This design was run with a modified .lib file in place of the original IHP SG13G2 PDK's. Gate delays, capacitances and power were changed (see the excerpt below), so these are not the results of the original IHP SG13G2. The PDK's .lef, .gds and wire RC files are unchanged.

$ cat src/rtl/vga_frame_reader.sv
// vga_frame_reader: 640x480@60 timing generator streaming an 8-bit grayscale framebuffer image.
// Counter state -> registered address -> RAM data -> registered outputs; fixed 3-cycle latency.
module vga_frame_reader #(
   parameter int IMG_W = 256,
   parameter int IMG_H = 256,
   parameter int BASE_ADDR = 0,
   parameter int X0 = 0,
   parameter int Y0 = 0,
   parameter logic [7:0] BORDER = 8'h00
) (
   input  logic        clk,
   input  logic        rst,
   output logic [16:0] vga_addr,
   input  logic [7:0]  ram_vga,
   output logic        vga_hsync,
   output logic        vga_vsync,
   output logic        vga_blank_n,
   output logic        vga_sync_n,
   output logic [7:0]  vga_r,
   output logic [7:0]  vga_g,
   output logic [7:0]  vga_b,
   output logic        frame_start
);
   localparam logic [9:0] XS = 10'(X0);
   localparam logic [9:0] XW = 10'(IMG_W);
   localparam logic [9:0] YS = 10'(Y0);
   localparam logic [9:0] YH = 10'(IMG_H);
   localparam logic [16:0] BASE = 17'(BASE_ADDR);

   if (BASE_ADDR + IMG_W * IMG_H > 131072 || X0 + IMG_W > 640 || Y0 + IMG_H > 480) begin : g_chk
      $error("vga_frame_reader: image does not fit framebuffer or screen");
   end

   logic [9:0]  r_h, r_v;
   logic [16:0] r_cnt, r_addr;
   logic [4:0]  r_p1, r_p2;
   logic [7:0]  r_pix;
   logic        r_hs, r_vs, r_blank_n, r_fs;
   logic [9:0]  w_hx, w_vy;
   logic        w_img, w_orig, w_hlast;
   logic [16:0] w_cur;
   logic [4:0]  w_s0;

   // Offsets wrap to large values left of/above the image, so one unsigned compare bounds each axis
   assign w_hx = r_h - XS;
   assign w_vy = r_v - YS;
   assign w_img = (w_hx < XW) && (w_vy < YH);
   assign w_orig = (r_h == 10'd0) && (r_v == 10'd0);
   assign w_hlast = r_h == 10'd799;
   assign w_cur = w_orig ? BASE : r_cnt;
   // Stage flags {frame_start, vsync pulse, hsync pulse, image, active}; all-zero is the idle state
   assign w_s0 = {w_orig, (r_v >= 10'd490) && (r_v <= 10'd491), (r_h >= 10'd656) && (r_h <= 10'd751),
                  w_img, (r_h < 10'd640) && (r_v < 10'd480)};

   always_ff @(posedge clk) begin
      if (rst) begin
         r_h <= '0;
         r_v <= '0;
         r_cnt <= BASE;
         r_addr <= BASE;
         r_p1 <= '0;
         r_p2 <= '0;
         r_pix <= '0;
         r_hs <= 1'b1;
         r_vs <= 1'b1;
         r_blank_n <= 1'b0;
         r_fs <= 1'b0;
      end else begin
         r_h <= w_hlast ? 10'd0 : r_h + 10'd1;
         if (w_hlast) r_v <= (r_v == 10'd524) ? 10'd0 : r_v + 10'd1;
         r_cnt <= w_img ? w_cur + 17'd1 : w_cur;
         if (w_img) r_addr <= w_cur;
         r_p1 <= w_s0;
         r_p2 <= r_p1;
         r_pix <= !r_p2[0] ? 8'h00 : r_p2[1] ? ram_vga : BORDER;
         r_blank_n <= r_p2[0];
         r_hs <= ~r_p2[2];
         r_vs <= ~r_p2[3];
         r_fs <= r_p2[4];
      end
   end

   assign vga_addr = r_addr;
   assign vga_hsync = r_hs;
   assign vga_vsync = r_vs;
   assign vga_blank_n = r_blank_n;
   assign vga_sync_n = 1'b0;
   assign vga_r = r_pix;
   assign vga_g = r_pix;
   assign vga_b = r_pix;
   assign frame_start = r_fs;
endmodule

$ cat config.mk
export PLATFORM = ihp-sg13g2
export DESIGN_NAME = vga_frame_reader
export DESIGN_NICKNAME = d
export VERILOG_FILES = /design/src/rtl/vga_frame_reader.sv
export SDC_FILE = /design/constraint.sdc
export NUM_CORES = 1
export LEC_CHECK = 0
export BUFFER_PORTS_ARGS = -buffer_cell sg13g2_buf_2
export CAP_MARGIN = 20
export CORE_UTILIZATION = 40
export CTS_BUF_LIST = sg13g2_buf_4
export DETAILED_ROUTE_END_ITERATION = 10
export LIB_FILES = /design/modified/sg13g2_stdcell_typ_1p20V_25C.lib
export SLEW_MARGIN = 20
export SYNTH_ARGS = -nofsm -noshare
export SYNTH_HDL_FRONTEND = slang
export SYNTH_SLANG_ARGS = --single-unit
export TNS_END_PERCENT = 20
$ cat constraint.sdc
create_clock -name clk -period 1.7 [get_ports clk]
set_input_delay 0.17 -clock clk [delete_from_list [all_inputs] [get_ports clk]]
set_output_delay 0.17 -clock clk [all_outputs]
set_load 0.05 [all_outputs]
$ cat ihp-sg13g2_excerpts/config.mk
# Excerpt of ihp-sg13g2/config.mk
# A value set with ?= is a default, which the design's own settings replace.
export DONT_USE_CELLS += \
sg13g2_lgcp_1 \
sg13g2_sighold \
sg13g2_slgcp_1 \
sg13g2_dfrbp_2
export CORE_MARGIN ?= 17.5
export PLACE_DENSITY ?= 0.65
export MIN_ROUTING_LAYER    ?= Metal2
export MAX_ROUTING_LAYER    ?= Metal5
$ cat ihp-sg13g2_excerpts/tech.lef
# Excerpt of ihp-sg13g2/lef/sg13g2_tech.lef
LAYER Metal2
  TYPE ROUTING ;
  DIRECTION VERTICAL ;
  PITCH 0.48 ;
  WIDTH 0.20 ;
END Metal2
LAYER Metal3
  TYPE ROUTING ;
  DIRECTION HORIZONTAL ;
  PITCH 0.42 ;
  WIDTH 0.20 ;
END Metal3
LAYER Metal4
  TYPE ROUTING ;
  DIRECTION VERTICAL ;
  PITCH 0.48 ;
  WIDTH 0.20 ;
END Metal4
LAYER Metal5
  TYPE ROUTING ;
  DIRECTION HORIZONTAL ;
  PITCH 0.42 ;
  WIDTH 0.20 ;
END Metal5
# Excerpt of ihp-sg13g2/lef/sg13g2_stdcell.lef
SITE CoreSite
  CLASS CORE ;
  SIZE 0.48 BY 3.78 ;
END CoreSite
$ cat ihp-sg13g2_excerpts/setRC.tcl
# Excerpt of ihp-sg13g2/setRC.tcl
# kohm/um and pF/um, for estimates until the routed wires are extracted.
set_layer_rc -layer Metal2 -resistance 2.53519E-03 -capacitance 1.69121E-04
set_layer_rc -layer Metal3 -resistance 1.54329E-03 -capacitance 1.82832E-04
set_layer_rc -layer Metal4 -resistance 6.31424E-04 -capacitance 1.66454E-04
set_layer_rc -layer Metal5 -resistance 6.84051E-04 -capacitance 8.57431E-05
set_wire_rc -signal -resistance 2.07259E-03 -capacitance 1.73072E-04
set_wire_rc -clock -resistance 2.48603E-03 -capacitance 1.44812E-04
$ cat ihp-sg13g2_excerpts/modified/cells.lib
/* modified .lib: these are not the original PDK's values */
/* An excerpt, not the whole library; the values are the modified ones that the flow read. Cells:
   for some kinds of gate, the type with the most instances after synthesis of the first run. Some
   cells of the worst setup path after synthesis of the first run are included. Delay tables are
   given for some arcs of that path, cut to the rows and columns near its slews and loads. Of an
   arc's conditions, only those that set its delay on the path are kept. Further tables are
   examples, with their first few index points only. Other cells, attributes and tables are omitted.
   */
/* /design/modified/sg13g2_stdcell_typ_1p20V_25C.lib (modified) */
library (sg13g2_stdcell_typ_1p20V_25C) {
  delay_model : table_lookup;
  capacitive_load_unit (1,pf);
  leakage_power_unit : "1pW";
  time_unit : "1ns";
  voltage_unit : "1V";
  nom_voltage : 1.2;
  power_lut_template (POWER_7x7ds1) {
    variable_1 : input_transition_time;
    variable_2 : total_output_net_capacitance;
  }
  lu_table_template (TIMING_DELAY_7x7ds1) {
    variable_1 : input_net_transition;
    variable_2 : total_output_net_capacitance;
  }
  power_lut_template (passive_POWER_7x1ds1) {
    variable_1 : input_transition_time;
  }
  cell (sg13g2_a21oi_1) {
    area : 9.072;
    cell_leakage_power : 147.675;
    pin (Y) {
      direction : "output";
      function : "!((A1*A2)+B1)";
      max_capacitance : 0.3;
      timing () {
        related_pin : "A1";
        timing_sense : negative_unate;
        timing_type : combinational;
        cell_rise (TIMING_DELAY_7x7ds1) {
          index_1 ("0.0186, 0.0966");
          index_2 ("0.001, 0.0234");
          values ( \
            "0.0539467, 0.205508", \
            "0.083545, 0.242836" \
          );
        }
      }
    }
    pin (A1) {
      direction : "input";
      capacitance : 0.00277281;
    }
    pin (A2) {
      direction : "input";
      capacitance : 0.00280553;
    }
    pin (B1) {
      direction : "input";
      capacitance : 0.00264803;
    }
  }
  cell (sg13g2_and2_1) {
    area : 9.072;
    cell_leakage_power : 169.26;
    pin (X) {
      direction : "output";
      function : "(A*B)";
      max_capacitance : 0.3;
      internal_power () {
        related_pin : "B";
        rise_power (POWER_7x7ds1) {
          index_1 ("0.0186, 0.0966, 0.174");
          index_2 ("0.001, 0.0234, 0.039");
          values ( \
            "0.00913822, 0.00960888, 0.00961163", \
            "0.00884992, 0.00927124, 0.0093839", \
            "0.0087974, 0.00914861, 0.00918926" \
          );
        }
      }
    }
    pin (A) {
      direction : "input";
      capacitance : 0.00190692;
    }
    pin (B) {
      direction : "input";
      capacitance : 0.00190209;
    }
  }
  cell (sg13g2_and4_1) {
    area : 14.5152;
    pin (X) {
      direction : "output";
      function : "(A*B*C*D)";
      max_capacitance : 0.3;
      timing () {
        related_pin : "D";
        timing_sense : positive_unate;
        timing_type : combinational;
        cell_rise (TIMING_DELAY_7x7ds1) {
          index_1 ("0.0186, 0.0966");
          index_2 ("0.001, 0.0234, 0.039");
          values ( \
            "0.153636, 0.244766, 0.294846", \
            "0.184381, 0.275933, 0.325873" \
          );
        }
      }
    }
    pin (A) {
      direction : "input";
      capacitance : 0.00177733;
    }
    pin (B) {
      direction : "input";
      capacitance : 0.00187184;
    }
    pin (C) {
      direction : "input";
      capacitance : 0.00186839;
    }
    pin (D) {
      direction : "input";
      capacitance : 0.00187436;
    }
  }
  cell (sg13g2_buf_1) {
    area : 7.2576;
    cell_leakage_power : 100.388;
    pin (X) {
      direction : "output";
      function : "A";
      max_capacitance : 0.3;
    }
    pin (A) {
      direction : "input";
      capacitance : 0.00194652;
    }
  }
  cell (sg13g2_buf_2) {
    area : 9.072;
    pin (X) {
      direction : "output";
      function : "A";
      max_capacitance : 0.6;
      timing () {
        related_pin : "A";
        timing_sense : positive_unate;
        timing_type : combinational;
        cell_rise (TIMING_DELAY_7x7ds1) {
          index_1 ("0.0186, 0.0966, 0.174");
          index_2 ("0.001, 0.0468");
          values ( \
            "0.0571897, 0.128726", \
            "0.0953786, 0.168017", \
            "0.120088, 0.194238" \
          );
        }
      }
    }
    pin (A) {
      direction : "input";
      capacitance : 0.00225256;
    }
  }
  cell (sg13g2_dfrbpq_1) {
    area : 48.9888;
    cell_leakage_power : 321.625;
    pin (Q) {
      direction : "output";
      function : "IQ";
      max_capacitance : 0.3;
      timing () {
        related_pin : "CLK";
        timing_sense : non_unate;
        timing_type : rising_edge;
        cell_rise (TIMING_DELAY_7x7ds1) {
          index_1 ("0.0186, 0.0966, 0.174");
          index_2 ("0.001, 0.0234");
          values ( \
            "0.151623, 0.214909", \
            "0.188067, 0.251911", \
            "0.212965, 0.276693" \
          );
        }
      }
    }
    pin (CLK) {
      direction : "input";
      capacitance : 0.00213265;
      internal_power () {
        rise_power (passive_POWER_7x1ds1) {
          index_1 ("0.0186, 0.0966, 0.174");
          values ( \
            "0.0110468, 0.0106605, 0.0106869" \
          );
        }
      }
    }
    pin (D) {
      direction : "input";
      capacitance : 0.00109311;
    }
    pin (RESET_B) {
      direction : "input";
      capacitance : 0.00391673;
    }
    ff (IQ,IQN) {
      clear : "RESET_B'";
      clocked_on : "CLK";
      next_state : "D";
    }
  }
  cell (sg13g2_inv_1) {
    area : 5.4432;
    cell_leakage_power : 66.7834;
    pin (Y) {
      direction : "output";
      function : "!(A)";
      max_capacitance : 0.3;
      timing () {
        related_pin : "A";
        timing_sense : negative_unate;
        timing_type : combinational;
        cell_rise (TIMING_DELAY_7x7ds1) {
          index_1 ("0.0186, 0.0966, 0.174");
          index_2 ("0.001, 0.0234, 0.039");
          values ( \
            "0.0191252, 0.0789541, 0.119167", \
            "0.0370451, 0.118462, 0.160278", \
            "0.0459971, 0.149758, 0.19645" \
          );
        }
      }
    }
    pin (A) {
      direction : "input";
      capacitance : 0.00235131;
    }
  }
  cell (sg13g2_mux2_1) {
    area : 18.144;
    cell_leakage_power : 285.753;
    pin (X) {
      direction : "output";
      function : "(!S*A0)+(S*A1)";
      max_capacitance : 0.3;
      timing () {
        related_pin : "S";
        timing_sense : negative_unate;
        timing_type : combinational;
        when : "(A0 * !A1)";
        cell_fall (TIMING_DELAY_7x7ds1) {
          index_1 ("0.0186, 0.0966, 0.174");
          index_2 ("0.001, 0.0234, 0.039");
          values ( \
            "0.149696, 0.221059, 0.260076", \
            "0.185751, 0.257037, 0.296186", \
            "0.208727, 0.279885, 0.319195" \
          );
        }
      }
    }
    pin (A0) {
      direction : "input";
      capacitance : 0.00266933;
    }
    pin (A1) {
      direction : "input";
      capacitance : 0.00276923;
    }
    pin (S) {
      direction : "input";
      capacitance : 0.0048483;
    }
  }
  cell (sg13g2_nand2_1) {
    area : 7.2576;
    cell_leakage_power : 89.3702;
    pin (Y) {
      direction : "output";
      function : "!(A*B)";
      max_capacitance : 0.3;
    }
    pin (A) {
      direction : "input";
      capacitance : 0.00288593;
    }
    pin (B) {
      direction : "input";
      capacitance : 0.00297812;
    }
  }
  cell (sg13g2_nand4_1) {
    area : 10.8864;
    pin (Y) {
      direction : "output";
      function : "!(A*B*C*D)";
      max_capacitance : 0.3;
      timing () {
        related_pin : "C";
        timing_sense : negative_unate;
        timing_type : combinational;
        cell_fall (TIMING_DELAY_7x7ds1) {
          index_1 ("0.0186, 0.0966");
          index_2 ("0.001, 0.0234");
          values ( \
            "0.0807735, 0.262256", \
            "0.106937, 0.292844" \
          );
        }
      }
    }
    pin (A) {
      direction : "input";
      capacitance : 0.00287103;
    }
    pin (B) {
      direction : "input";
      capacitance : 0.00301034;
    }
    pin (C) {
      direction : "input";
      capacitance : 0.00302907;
    }
    pin (D) {
      direction : "input";
      capacitance : 0.00299934;
    }
  }
  cell (sg13g2_nor2_1) {
    area : 7.2576;
    cell_leakage_power : 78.7773;
    pin (Y) {
      direction : "output";
      function : "!(A+B)";
      max_capacitance : 0.3;
    }
    pin (A) {
      direction : "input";
      capacitance : 0.00240214;
    }
    pin (B) {
      direction : "input";
      capacitance : 0.00230606;
    }
  }
  cell (sg13g2_nor4_1) {
    area : 10.8864;
    pin (Y) {
      direction : "output";
      function : "!(A+B+C+D)";
      max_capacitance : 0.3;
      timing () {
        related_pin : "C";
        timing_sense : negative_unate;
        timing_type : combinational;
        cell_rise (TIMING_DELAY_7x7ds1) {
          index_1 ("0.0186, 0.0966, 0.174");
          index_2 ("0.001, 0.0234");
          values ( \
            "0.0810341, 0.302575", \
            "0.1009, 0.324021", \
            "0.114994, 0.34434" \
          );
        }
      }
    }
    pin (A) {
      direction : "input";
      capacitance : 0.00235953;
    }
    pin (B) {
      direction : "input";
      capacitance : 0.00237237;
    }
    pin (C) {
      direction : "input";
      capacitance : 0.00234814;
    }
    pin (D) {
      direction : "input";
      capacitance : 0.00223775;
    }
  }
  cell (sg13g2_o21ai_1) {
    area : 9.072;
    cell_leakage_power : 93.7136;
    pin (Y) {
      direction : "output";
      function : "!((A1+A2)*B1)";
      max_capacitance : 0.3;
      timing () {
        related_pin : "A1";
        timing_sense : negative_unate;
        timing_type : combinational;
        cell_rise (TIMING_DELAY_7x7ds1) {
          index_1 ("0.0186, 0.0966, 0.174");
          index_2 ("0.001, 0.0234");
          values ( \
            "0.0688467, 0.230336", \
            "0.0982087, 0.263713", \
            "0.117301, 0.292278" \
          );
        }
      }
      internal_power () {
        related_pin : "B1";
        rise_power (POWER_7x7ds1) {
          index_1 ("0.0186, 0.0966");
          index_2 ("0.001, 0.0234");
          values ( \
            "0.00110473, 0.00143974", \
            "0.00100468, 0.00128577" \
          );
        }
      }
    }
    pin (A1) {
      direction : "input";
      capacitance : 0.00350641;
    }
    pin (A2) {
      direction : "input";
      capacitance : 0.00347422;
    }
    pin (B1) {
      direction : "input";
      capacitance : 0.00333802;
    }
  }
  cell (sg13g2_or3_1) {
    area : 12.7008;
    cell_leakage_power : 113.388;
    pin (X) {
      direction : "output";
      function : "(A+B+C)";
      max_capacitance : 0.3;
      timing () {
        related_pin : "A";
        timing_sense : positive_unate;
        timing_type : combinational;
        cell_rise (TIMING_DELAY_7x7ds1) {
          index_1 ("0.0186, 0.0966, 0.174");
          index_2 ("0.001, 0.0234, 0.039");
          values ( \
            "0.0664931, 0.136163, 0.181184", \
            "0.108605, 0.178681, 0.223661", \
            "0.137236, 0.208437, 0.253378" \
          );
        }
      }
    }
    pin (A) {
      direction : "input";
      capacitance : 0.00264611;
    }
    pin (B) {
      direction : "input";
      capacitance : 0.00257818;
    }
    pin (C) {
      direction : "input";
      capacitance : 0.00245114;
    }
  }
  cell (sg13g2_tiehi) {
    area : 7.2576;
    cell_leakage_power : 47.6142;
    pin (L_HI) {
      direction : "output";
      function : "1";
    }
  }
  cell (sg13g2_xnor2_1) {
    area : 14.5152;
    cell_leakage_power : 239.563;
    pin (Y) {
      direction : "output";
      function : "!(A^B)";
      max_capacitance : 0.3;
      timing () {
        related_pin : "A";
        timing_sense : non_unate;
        timing_type : combinational;
        cell_rise (TIMING_DELAY_7x7ds1) {
          index_1 ("0.0186, 0.0966, 0.174");
          index_2 ("0.001, 0.0234, 0.039");
          values ( \
            "0.0533082, 0.182687, 0.27082", \
            "0.080299, 0.214211, 0.302701", \
            "0.0970663, 0.24144, 0.330694" \
          );
        }
      }
    }
    pin (A) {
      direction : "input";
      capacitance : 0.004385;
    }
    pin (B) {
      direction : "input";
      capacitance : 0.00396888;
    }
  }
}
(results with the modified .lib)
# Word-level counts from Yosys, hierarchy flattened

Cells that the tools add are included.

Bits in latches: 0
Word-level logic and storage cells: 40
Output and inout bits: 46
RAM bits: 0
Bits of input ports: 10
Memories: 0
Flip-flop bits (word level): 76
ROM bits: 0

Divide/modulo/power cells: 0
Shifts and indexed selects: 0
Reduce and logical (&&, ||, !) cells: 9
$lt $le $gt $ge: 8
Bitwise logic cells: 4
Muxes and demuxes: 3
Equality and inequality tests: 2
Add/sub/neg operators: 3
Multipliers: 0

Operators with widths:

| cell                    | count |
|---|---|
| $mux W17                | 2 |
| $lt A10 B9 Y1 const B   | 3 |
| $add A10 B1 Y10 const B | 2 |
| $eq A10 B10 Y1 const B  | 2 |
| $logic_not A10 Y1       | 2 |
| $add A17 B1 Y17 const B | 1 |
| $ge A10 B10 Y1 const B  | 1 |
| $ge A10 B9 Y1 const B   | 1 |
| $le A10 B10 Y1 const B  | 1 |
| $le A10 B9 Y1 const B   | 1 |
| $lt A10 B10 Y1 const B  | 1 |
| $mux W10                | 1 |
| $logic_and A1 B1 Y1     | 5 |
| $not A1 Y1              | 4 |
| $reduce_or A3 Y1        | 1 |
| $reduce_or A2 Y1        | 1 |

# Logic depth before layout (Yosys ltp)

Gate-level depths: netlist of the first run.

Depth after elaboration: 5
Gate-level depth with buffers: 7
Gate-level depth less buffers: 4

# Worst setup path after synthesis of the first run

Ideal clock, no wire load.

Kind: reg-to-reg
From: register r_h[2]
To: register r_v[8]
Stages on the path, launching flop included: 7
Slack: 0.583 ns
Setup time: 0.119 ns
Buffers on the path: 2
Data arrival time: 0.999 ns
Path through: dfrbpq_1 and4_1 buf_2 nand4_1 buf_2 nor4_1 mux2_1

Word-level cells in the longest chain between the ends: 1

Ends and longest elaborated chain:

| item                   | RTL line | source |
|---|---|---|
| start, declared        | 34       | `logic [9:0] r_h, r_v;` |
| start signal, assigned | 69       | `r_h <= w_hlast ? 10'd0 : r_h + 10'd1;` |
| $eq A10 B10 Y1         | 49       | `assign w_hlast = r_h == 10'd799;` |
| end signal, assigned   | 70       | `if (w_hlast) r_v <= (r_v == 10'd524) ? 10'd0 : r_v + 10'd1;` |
| end, declared          | 34       |  |

Every way passes these cells.
A chain may end at the register's enable or synchronous reset.

# Worst setup path in the final report of the first run

Ends and elaborated chain as after synthesis.

# Use of the excerpt's cells after synthesis of the first run

Instances and area:

| cell             | count | area (um2) |
|---|---|---|
| dfrbpq_1         | 76    | 3,723.1 |
| o21ai_1          | 34    | 308.4 |
| buf_1            | 32    | 232.2 |
| nand2_1          | 31    | 225.0 |
| and2_1           | 27    | 244.9 |
| a21oi_1          | 23    | 208.7 |
| nor2_1           | 22    | 159.7 |
| or3_1            | 12    | 152.4 |
| nand4_1          | 12    | 130.6 |
| inv_1            | 11    | 59.9 |
| xnor2_1          | 9     | 130.6 |
| nor4_1           | 8     | 87.1 |
| buf_2            | 6     | 54.4 |
| mux2_1           | 3     | 54.4 |
| and4_1           | 3     | 43.5 |
| tiehi            | 1     | 7.3 |
| other types (12) | 64    | 711.2 |
| total            | 374   | 6,533.7 |

# Worst setup path after synthesis of the first run, arc by arc

Ideal clock, no wire load.

Kind: reg-to-reg
Clock arrival at the launching flip-flop: 0.0000 ns

Arcs:

| cell     | pins   | edge in and out | slew at the input (ns) | output load (pF) | arc delay (ns) | arrival at the output (ns) |
|---|---|---|---|---|---|---|
| dfrbpq_1 | CLK->Q | rise->rise      | 0.0000                 | 0.0119           | 0.1737         | 0.1737 |
| and4_1   | D->X   | rise->rise      | 0.0572                 | 0.0023           | 0.1741         | 0.3478 |
| buf_2    | A->X   | rise->rise      | 0.0404                 | 0.0227           | 0.1019         | 0.4497 |
| nand4_1  | C->Y   | rise->fall      | 0.0589                 | 0.0022           | 0.1043         | 0.5540 |
| buf_2    | A->X   | fall->fall      | 0.0826                 | 0.0227           | 0.1229         | 0.6768 |
| nor4_1   | C->Y   | fall->rise      | 0.0496                 | 0.0049           | 0.1275         | 0.8043 |
| mux2_1   | S->X   | rise->fall      | 0.1242                 | 0.0011           | 0.1943         | 0.9986 |

Data arrival time: 0.9986 ns
Data required time: 1.5814 ns
Slack: 0.5828 ns

(results with the modified .lib)
==> results of run 1 <==
-- routing by layer --
| metal | track usage (%) | vias up |
|---|---|---|
| Metal2 | 12.84 | 1223 |
| Metal4 | 0.1388 | 0 |
| Metal1 | - | 1531 |
| Metal5 | 0 | - |
| Metal3 | 9.621 | 32 |
-- critical path: cells and delay by family, from the launching register on --
family                 cells  cell delay (ns)
buffers and inverters      1             0.19
DFF                        1             0.22
muxes                      1             0.21
and+or+nand+nor            3             0.72
-- worst paths after layout --
| kind | from | to | slack, ns | depth (start not counted) |
|---|---|---|---|---|
| hold reg to reg | r_p2[3] | vga_vsync | 0.23 | 1 |
| hold / removal | ram_vga[4] | vga_b[4] | 0.04 | 2 |
| setup / recovery | r_h[2] | r_v[8] | 0.25 | 5 |
| setup reg to reg | r_h[2] | r_v[8] | 0.25 | 5 |
-- through the flow --
step	cell area [sq um]	setup WS [ns]
final	7738	0.2476
after global routing	7738	0.1546
after CTS	7738	0.2651
after detailed placement	7470	0.2866
after global placement	7470	0.3359
after floorplan	7078	0.5828
-- sequential cells by signal, indices dropped and copies added, names as in the netlist --
name         flops
vga_vsync        1
vga_blank_n      1
frame_start      1
r_v             10
r_h             10
vga_b            8
vga_hsync        1
r_p2             5
r_cnt           17
r_p1             5
vga_addr        17
-- cells by family after synthesis --
kind of cell | Yosys count | synth area share [%]
and+or+nand+nor | 159 | 22.52
DFF | 76 | 56.98
AOI/OAI and AO/OA | 65 | 9.692
buffers and inverters | 51 | 5.748
xor gates and xnor gates | 18 | 3.999
muxes | 3 | 0.8331
other | 2 | 0.2222
-- where the power goes --
group / internal (W) / switching, W
clock: 0.000323 / 0.000338
sequential: 0.00244 / 0.0000106
combinational: 0.0000359 / 0.0000879
total: 0.00279 / 0.000437
-- cell usage in the layout (no fill, tap or decap), types with 16 or more instances in the layout --
cell type,synthesis,layout
buf_1,32,30
tiehi,1,76
a21oi_1,23,23
nand2_1,31,31
buf_2,6,54
o21ai_1,34,34
nor2_1,22,22
buf_4,2,17
and2_1,27,27
nor3_1,16,16
dfrbpq_1,76,76
-- cell type report --
class / instances / area (sq um) / share of cell area, %
repair buffers: 84 / 707.6 / 9.144
clock inverters: 4 / 21.77 / 0.2814
multi-input cells: 245 / 2420 / 31.28
tie cells: 77 / 558.8 / 7.222
flip-flops and latches: 76 / 3723 / 48.11
inverters: 11 / 59.88 / 0.7737
clock buffers: 17 / 246.8 / 3.189
-- cell usage after synthesis --
cell type	count
dfrbpq_1	76
and4_1	3
tiehi	1
nand3_1	10
buf_4	2
nand3b_1	3
nor4_1	8
xor2_1	9
tielo	1
buf_1	32
nor2b_1	11
a21oi_1	23
a221oi_1	8
and3_1	1
nor2_1	22
nor2_2	1
or3_1	12
xnor2_1	9
buf_2	6
nor3_1	16
nand2_1	31
or4_1	1
nor3_2	1
inv_1	11
nand4_1	12
and2_1	27
o21ai_1	34
mux2_1	3
==> reports/results.tsv, run 1 <==
stage	metric	value	unit
flow_run	drv_cap	0	
logic_synthesis	yosysWarnings	1	
grt	grt_max_degree	17	
sta	setup_viol	0	
logic_synthesis	synth.distinct_cells	28	
logic_synthesis	synth_top_cell_by_area	dfrbpq_1	
status	violations	fanout limit	
die	rows	33	
sta	worstMarginPinSlew	0.2558	ns
route	wl	10.25	mm
clock_network	postCtsHoldBufs	0	
clock_network	cts_tree	built	
logic_synthesis	ys_seq_area_share	56.98	%
die	core	15870	sq um
die	pin_count	56	
setup_path	crit_type	flip-flop to flip-flop	
grt	gr-total-overflow	0	
power_and_ir_drop	power.total	0.003232	W
placed_design	hpwl	7.869	mm
clock_network	h-tree-depth	4	
cells_and_area	fillCellCount	923	
route	wl_metal4	117	microns
setup_path	startpoint_type	flip-flop	
sta	finalHoldViolations	0	
setup_path	worstPathArrival	1.62	ns
setup_path	cp.required	1.86	ns
power_and_ir_drop	ir_drop	5240	uV
logic_synthesis	yosysTopAreaCellShare	56.98	%
route	drtIter0Drc	200	
route	routed.top_layer	Metal4	
sta	fanout_violations	1	
sta	drv_slew	0	
logic_synthesis	synthCells	374	
sta	fin_tns_setup	0	ns
sta	fin_crit	1.452	ns
clock_network	post_cts_resized	0	
cells_and_area	layoutNonFillerInstCount	514	
setup_path	slowest_delay	0.29	ns
clock_network	clk_latency	0.28	ns
sta	clock_skew	0.005587	ns
route	dr.pass1.iters	4	
die	design.die.area	26510	sq um
status	status	finished, violations left	
sta	max_freq	688.5	MHz
power_and_ir_drop	power.density	417.6	nW/um^2
clock_network	cts_num_sinks	76	
worst_hold_path	hold_path.class	input pin to flip-flop	
cells_and_area	areaGrowthSynthToFinish	18.44	%
setup_path	cp_slowest_cell	and4_1	
cells_and_area	post-route-util	48.77	%
clock_network	post_cts.repair.setup_buffers	0	
setup_path	critPathMaxFanout	7	
die	start_util	41.18	%
clock_network	cts_root_buf	buf_4	
clock_network	clkTransAtPathRegs	0.04	ns
grt	grt_pass1_vias	2917	
sta	post-route-period-util	85.44	%
route	metal3_length	5.019	mm
grt	grt_usage	5.568	%
route	wl_metal2	5.107	mm
route	remaining_drc_errors	0	
setup_path	worstPathCellList	and4_1 -> nand4_1 -> buf_1 -> nor4_1 -> mux2_1	
logic_synthesis	postSynthAreaPerCell	17.47	sq um
sta	fin_hold_ws	0.04209	ns
clock_network	numCtsBuffers	17	
placed_design	gp_congestion	0.4843	
power_and_ir_drop	cellLeakagePower	443.1	nW
die	dieWidth	162.8	microns
clock_network	cts.path.max_buffers	2	
cells_and_area	drive_above_1_share	14.20	%
logic_synthesis	synth_area_leaders	dfrbpq_1, o21ai_1, and2_1, buf_1, nand2_1	
placed_design	numPortBuffers	54	
cells_and_area	final_nets	522	
route	ant_nets	0	
route	wl_per_cell	19.93	microns
route	viasPerCell	5.420	
grt	grt_pass1_wl	17.14	mm
route	routed-via-count	2786	
logic_synthesis	syn_area	6534	sq um
sta	rsz0062_at_grt	no	
sta	slew_headroom	89.80	%
setup_path	crit_path_end_kind	flip-flop	
logic_synthesis	ys_ff_latch	76	
die	nWellTaps	0	
cells_and_area	n_antenna_cell	0	
die	die_h	162.8	microns
grt	antenna_found_initial	0	
placed_design	dp_cells	493	
No activity file was read; power rests on OpenSTA's default activity.
==> inputs of run 2 (changes only) <==
--- a/config.mk
+++ b/config.mk
@@ -7,6 +7,7 @@
 export LEC_CHECK = 0
 export BUFFER_PORTS_ARGS = -buffer_cell sg13g2_buf_2
 export CAP_MARGIN = 20
+export CORE_ASPECT_RATIO = 1.5
 export CORE_UTILIZATION = 40
 export CTS_BUF_LIST = sg13g2_buf_4
 export DETAILED_ROUTE_END_ITERATION = 10
(results with the modified .lib)
==> run 2 against run 1 <==
Against the previous run: the run still ends with fanout limit unresolved; fmax is 0.29% lower; cell area grew 0.94%; clock skew grew 0.0037 ns; critical endpoint is now r_cnt[1]; largest cell class unchanged; sequential cell count did not move.
==> reports/results.tsv, run 2 (same netlist as run 1, synthesis figures left out) <==
stage	metric	value	unit	change
clock_network	clk_latency	0.28	ns	about the same
die	dieWidth	139.4	microns	was 162.8 microns
sta	setup_slack	0.2433	ns	was 0.2476 ns
grt	antenna_found_initial	0		unchanged
route	ant_nets	0		unchanged
setup_path	crit_path_end_kind	flip-flop		unchanged
clock_network	clkTransAtPathRegs	0.04	ns	about the same
sta	setup_viol	0		unchanged
route	routed-via-count	2811		was 2786
sta	drv_slew	0		unchanged
setup_path	cp_slowest_cell	nand3_1		was and4_1
sta	fanout_violations	1		unchanged
die	start_util	40.66	%	was 41.18%
setup_path	worstPathArrival	1.62	ns	about the same
grt	grt_pass1_vias	2705		was 2917
placed_design	hpwl	8.343	mm	was 7.869 mm
grt	grt_max_degree	17		unchanged
cells_and_area	layout_common_cells	dfrbpq_1, tiehi, buf_2		unchanged
grt	grt_pass1_wl	17.09	mm	was 17.14 mm
worst_hold_path	holdPathStages	2		unchanged
sta	finalHoldViolations	0		unchanged
clock_network	cts_tree	built		unchanged
setup_path	critPathMaxFanout	8		was 7
die	nWellTaps	0		unchanged
die	die_h	191.5	microns	was 162.8 microns
placed_design	dp_cells	494		was 493
cells_and_area	drive_above_1_share	14.07	%	was 14.20%
setup_path	startpoint_type	flip-flop		unchanged
sta	worstMarginPinSlew	0.3516	ns	was 0.2558 ns
route	wl_metal4	218	microns	was 117 microns
sta	rsz0062_at_grt	no		unchanged
status	violations	fanout limit		unchanged
cells_and_area	fillCellCount	960		was 923
die	pin_count	56		unchanged
die	core	16070	sq um	was 15870 sq um
setup_path	reg2reg_depth	5		unchanged
power_and_ir_drop	power.density	414.1	nW/um^2	was 417.6 nW/um^2
die	design.die.area	26690	sq um	was 26510 sq um
clock_network	h-tree-depth	4		unchanged
route	wl_per_cell	20.68	microns	was 19.93 microns
status	status	finished, violations left		unchanged
route	wl_metal2	6.154	mm	was 5.107 mm
placed_design	gp_congestion	0.5756		was 0.4843
route	routed.top_layer	Metal5		was Metal4
setup_path	crit_type	flip-flop to flip-flop		unchanged
setup_path	worstPathCellList	nor4_1 -> nand3_1 -> buf_1 -> nor3_2 -> nor3_1		was and4_1 -> nand4_1 -> buf_1 -> nor4_1 -> mux2_1
setup_path	timing.rr.end	r_cnt[1]		was r_v[8]
setup_path	r2r_start	r_v[1]		was r_h[2]
worst_hold_path	hold_end	vga_b[2]		was vga_b[4]
worst_hold_path	worstHoldStart	ram_vga[2]		was ram_vga[4]
route	drtIter0Drc	217		was 200
clock_network	numCtsBuffers	17		unchanged
clock_network	post_cts.repair.setup_buffers	0		unchanged
route	dr.pass1.iters	6		was 4
sta	post-route-period-util	85.69	%	was 85.44%
route	metal3_length	4.356	mm	was 5.019 mm
clock_network	cts_root_buf	buf_4		unchanged
cells_and_area	areaGrowthSynthToFinish	19.55	%	was 18.44%
sta	clock_skew	0.009263	ns	was 0.005587 ns
placed_design	place_ws	0.2876	ns	was 0.2866 ns
power_and_ir_drop	cellLeakagePower	447.3	nW	was 443.1 nW
flow_run	drv_cap	0		unchanged
grt	gr-total-overflow	0		unchanged
clock_network	cts.path.max_buffers	2		unchanged
setup_path	regToRegSetupSlack	0.24	ns	was 0.25 ns
clock_network	post_cts_resized	0		unchanged
cells_and_area	layoutNonFillerInstCount	519		was 514
sta	slew_headroom	85.98	%	was 89.80%
cells_and_area	post-route-util	48.61	%	was 48.77%
worst_hold_path	hold_path.class	input pin to flip-flop		unchanged
route	remaining_drc_errors	0		unchanged
die	rows	41		was 33
cells_and_area	n_antenna_cell	0		unchanged
route	wl	10.74	mm	was 10.25 mm
grt	grt_usage	5.729	%	was 5.568%
setup_path	cp.required	1.86	ns	about the same
cells_and_area	final_nets	527		was 522
sta	fin_tns_setup	0	ns	unchanged
sta	fin_crit	1.457	ns	was 1.452 ns
route	viasPerCell	5.416		was 5.420
sta	max_freq	686.5	MHz	was 688.5 MHz
clock_network	cts_num_sinks	76		unchanged
sta	fin_hold_ws	0.03915	ns	was 0.04209 ns
power_and_ir_drop	ir_drop	5182	uV	was 5240 uV
placed_design	numPortBuffers	54		unchanged
setup_path	slowest_delay	0.38	ns	was 0.29 ns
run 2: changes by cell type in the layout (fill, tap and decap cells not counted):
cell / previous run / this run
dlygate4sd3_1: 0 / 4
buf_1: 30 / 31
run 2: timing repair:
| item | CTS | global route |
|---|---|---|
| setup endpoints to repair | 0 | 0 |
| endpoints found under the hold margin | 0 | 4 |
| hold buffers | 0 | 4 |
run 2: layout make-up:
cell class,count,area [sq um],share of cell area [%]
Sequential cell,76,3723,47.67
Multi-Input combinational cell,245,2420,30.99
Timing Repair Buffer,89,780.2,9.988
Clock inverter,4,21.77,0.2787
Inverter,11,59.88,0.7666
Tie cell,77,558.8,7.154
Clock buffer,17,246.8,3.159
run 2: worst max-delay path, delay by kind of cell (launching register included):
family,cells,cell delay [ns]
flops,1,0.23
buf+inv,1,0.22
simple gates,4,0.88
run 2: worst max-delay path by stage:
stage                 from        to  slack [ns]
floorplan           r_h[2]    r_v[8]        0.58
global placement    r_v[1]  r_cnt[2]        0.31
detailed placement  r_v[1]  r_cnt[1]        0.29
CTS                 r_v[1]  r_cnt[1]        0.27
global route        r_v[1]  r_cnt[1]        0.09
finish              r_v[1]  r_cnt[1]        0.24
run 2: stage by stage:
step,cell area [sq um],power [W]
after global routing,7811,0.003359
after floorplan,7078,0.002558
final,7811,0.003234
after global placement,7477,0.002593
after CTS,7746,0.003259
after detailed placement,7477,0.002597
run 2: where the power goes:
group / internal (W) / switching, W
sequential: 0.00244 / 0.00000984
clock: 0.000323 / 0.000335
combinational: 0.0000398 / 0.0000904
run 2: routing by layer:
layer	track usage, %	vias up
Metal1	-	1551
Metal2	15.82	1203
Metal3	8.078	53
Metal4	0	4
Metal5	0	-
==> inputs of run 3 (changes only) <==
--- a/config.mk
+++ b/config.mk
@@ -9,7 +9,7 @@
 export CAP_MARGIN = 20
 export CORE_ASPECT_RATIO = 1.5
 export CORE_UTILIZATION = 40
-export CTS_BUF_LIST = sg13g2_buf_4
+export CTS_BUF_LIST = sg13g2_buf_2 sg13g2_buf_4 sg13g2_buf_8
 export DETAILED_ROUTE_END_ITERATION = 10
 export LIB_FILES = /design/modified/sg13g2_stdcell_typ_1p20V_25C.lib
 export SLEW_MARGIN = 20
(results with the modified .lib)
==> run 3 against run 2 <==
Against the previous run: the run still ends with fanout limit unresolved; combinational power down 4%; power rose by 12%; sequential cell count unchanged; hold slack better by 0.064 ns; sequential share of layout area decreased by 0.62 points; sequential power hardly changed; core utilization grew 0.64 points; die area stayed put; clock skew fell by 0.0035 ns; critical path type unchanged; largest power group unchanged.
==> reports/results.tsv, run 3 (same netlist as run 1, synthesis figures left out) <==
stage	metric	value	unit	change
setup_path	startpoint_type	flip-flop		unchanged
worst_hold_path	hold_path.class	input pin to flip-flop		unchanged
grt	use_metal2	15.73	%	was 15.82%
power_and_ir_drop	cellLeakagePower	447.2	nW	was 447.3 nW
clock_network	cts_num_sinks	76		unchanged
clock_network	clkTransAtPathRegs	0.03	ns	was 0.04 ns
sta	post-route-period-util	84.61	%	was 85.69%
route	drtIter0Drc	162		was 217
clock_network	h-tree-depth	4		unchanged
sta	fin_hold_ws	0.1029	ns	was 0.03915 ns
die	dieWidth	139.4	microns	unchanged
cells_and_area	layout_common_cells	dfrbpq_1, tiehi, buf_2		unchanged
sta	slew_headroom	86.25	%	was 85.98%
die	rows	41		unchanged
flow_run	drv_cap	0		unchanged
die	pin_count	56		unchanged
die	design.die.area	26690	sq um	unchanged
sta	rsz0062_at_grt	no		unchanged
route	ant_nets	0		unchanged
route	dr.pass1.iters	4		was 6
die	die_h	191.5	microns	unchanged
sta	fin_crit	1.438	ns	was 1.457 ns
grt	grt_max_degree	17		unchanged
clock_network	cts_root_buf	buf_8		was buf_4
clock_network	post_cts_resized	0		unchanged
cells_and_area	final_nets	523		was 527
setup_path	cp.required	1.80	ns	was 1.86 ns
sta	max_freq	695.2	MHz	was 686.5 MHz
clock_network	post_cts.repair.setup_buffers	0		unchanged
die	core	16070	sq um	unchanged
grt	top_usage_layer	Metal2		unchanged
grt	metal4_usage	0.1403	%	was 0%
status	violations	fanout limit		unchanged
die	start_util	40.66	%	unchanged
grt	gr-total-overflow	0		unchanged
route	wl_per_cell	20.72	microns	was 20.68 microns
route	remaining_drc_errors	0		unchanged
route	wl	10.67	mm	was 10.74 mm
sta	fanout_violations	1		unchanged
grt	grt_usage	5.744	%	was 5.729%
sta	clock_skew	0.005811	ns	was 0.009263 ns
setup_path	worstPathArrival	1.54	ns	was 1.62 ns
placed_design	hpwl	8.343	mm	unchanged
grt	globalRoutemetal3Util	8.091	%	was 8.078%
grt	grt_pass1_wl	17.23	mm	was 17.09 mm
clock_network	cts.path.max_buffers	2		unchanged
clock_network	postCtsHoldBufs	0		unchanged
sta	fin_tns_setup	0	ns	unchanged
power_and_ir_drop	ir_drop	4911	uV	was 5182 uV
die	nWellTaps	0		unchanged
clock_network	clk_latency	0.22	ns	was 0.28 ns
cells_and_area	n_antenna_cell	0		unchanged
sta	worstMarginPinSlew	0.3449	ns	was 0.3516 ns
clock_network	numCtsBuffers	17		unchanged
placed_design	numPortBuffers	54		unchanged
grt	grt_pass1_vias	2729		was 2705
route	viasPerCell	5.369		was 5.416
setup_path	critPathMaxFanout	8		unchanged
cells_and_area	areaGrowthSynthToFinish	21.13	%	was 19.55%
sta	drv_slew	0		unchanged
sta	setup_viol	0		unchanged
setup_path	crit_type	flip-flop to flip-flop		unchanged
sta	finalHoldViolations	0		unchanged
grt	antenna_found_initial	0		unchanged
placed_design	gp_congestion	0.5756		unchanged
power_and_ir_drop	power.density	459.4	nW/um^2	was 414.1 nW/um^2
cells_and_area	drive_above_1_share	14.95	%	was 14.07%
status	status	finished, violations left		unchanged
setup_path	crit_path_end_kind	flip-flop		unchanged
clock_network	cts_tree	built		unchanged
route	routed-via-count	2765		was 2811
==> run 3: cell types whose count changed in the layout (fill, tap and decap cells not counted), sizes merged <==
cell / previous run / this run
inv: 15 / 11
buf: 102 / 106
dlygate4sd3: 4 / 0
==> run 3: where the power goes <==
group	switching, W	internal [W]
Sequential	0.00000984	0.00244
Combinational	0.0000894	0.0000356
Clock	0.000389	0.000669
Total	0.000488	0.00315
==> run 3: final cells by class <==
cell class / count / area (sq um)
fill: 950 / 8154
sequential: 76 / 3723
multi-input combinational: 245 / 2420
timing repair buffer: 85 / 714.9
tie: 77 / 558.8
clock buffer: 21 / 437.3
inverter: 11 / 59.88
==> run 3: critical path: stages, from the launching register on <==
cell and delay (ns):
dfrbpq_1 0.22, nor4_1 0.23, nand3_1 0.37, buf_1 0.22, nor3_2 0.20, nor3_1 0.07
==> run 3: worst paths after layout <==
kind / slack [ns] / cells past startpoint / startpoint / endpoint
max: 0.26 / 5 / r_v[1] / r_cnt[1]
max reg2reg: 0.26 / 5 / r_v[1] / r_cnt[1]
min reg2reg: 0.23 / 1 / r_p2[2] / vga_hsync
min: 0.10 / 2 / ram_vga[2] / vga_b[2]
==> run 3: metal layers <==
| layer | wire length (microns) | vias up |
|---|---|---|
| Metal5 | 0 | - |
| Metal4 | 253 | 0 |
| Metal3 | 4341 | 35 |
| Metal2 | 6075 | 1187 |
| Metal1 | - | 1543 |
==> run 3: metrics by stage <==
stage                     setup slack, ns  util [%]  cell area (sq um)  total power, W  instances
after floorplan                    0.5828         -               7078        0.002558        449
after global placement             0.3129     46.53               7477        0.002593        494
after detailed placement           0.2876     46.53               7477        0.002597        494
after CTS                          0.2749     49.25               7914        0.003672        515
after global routing              0.09482     49.25               7914        0.003765        515
final                              0.2616     49.25               7914        0.003636        515
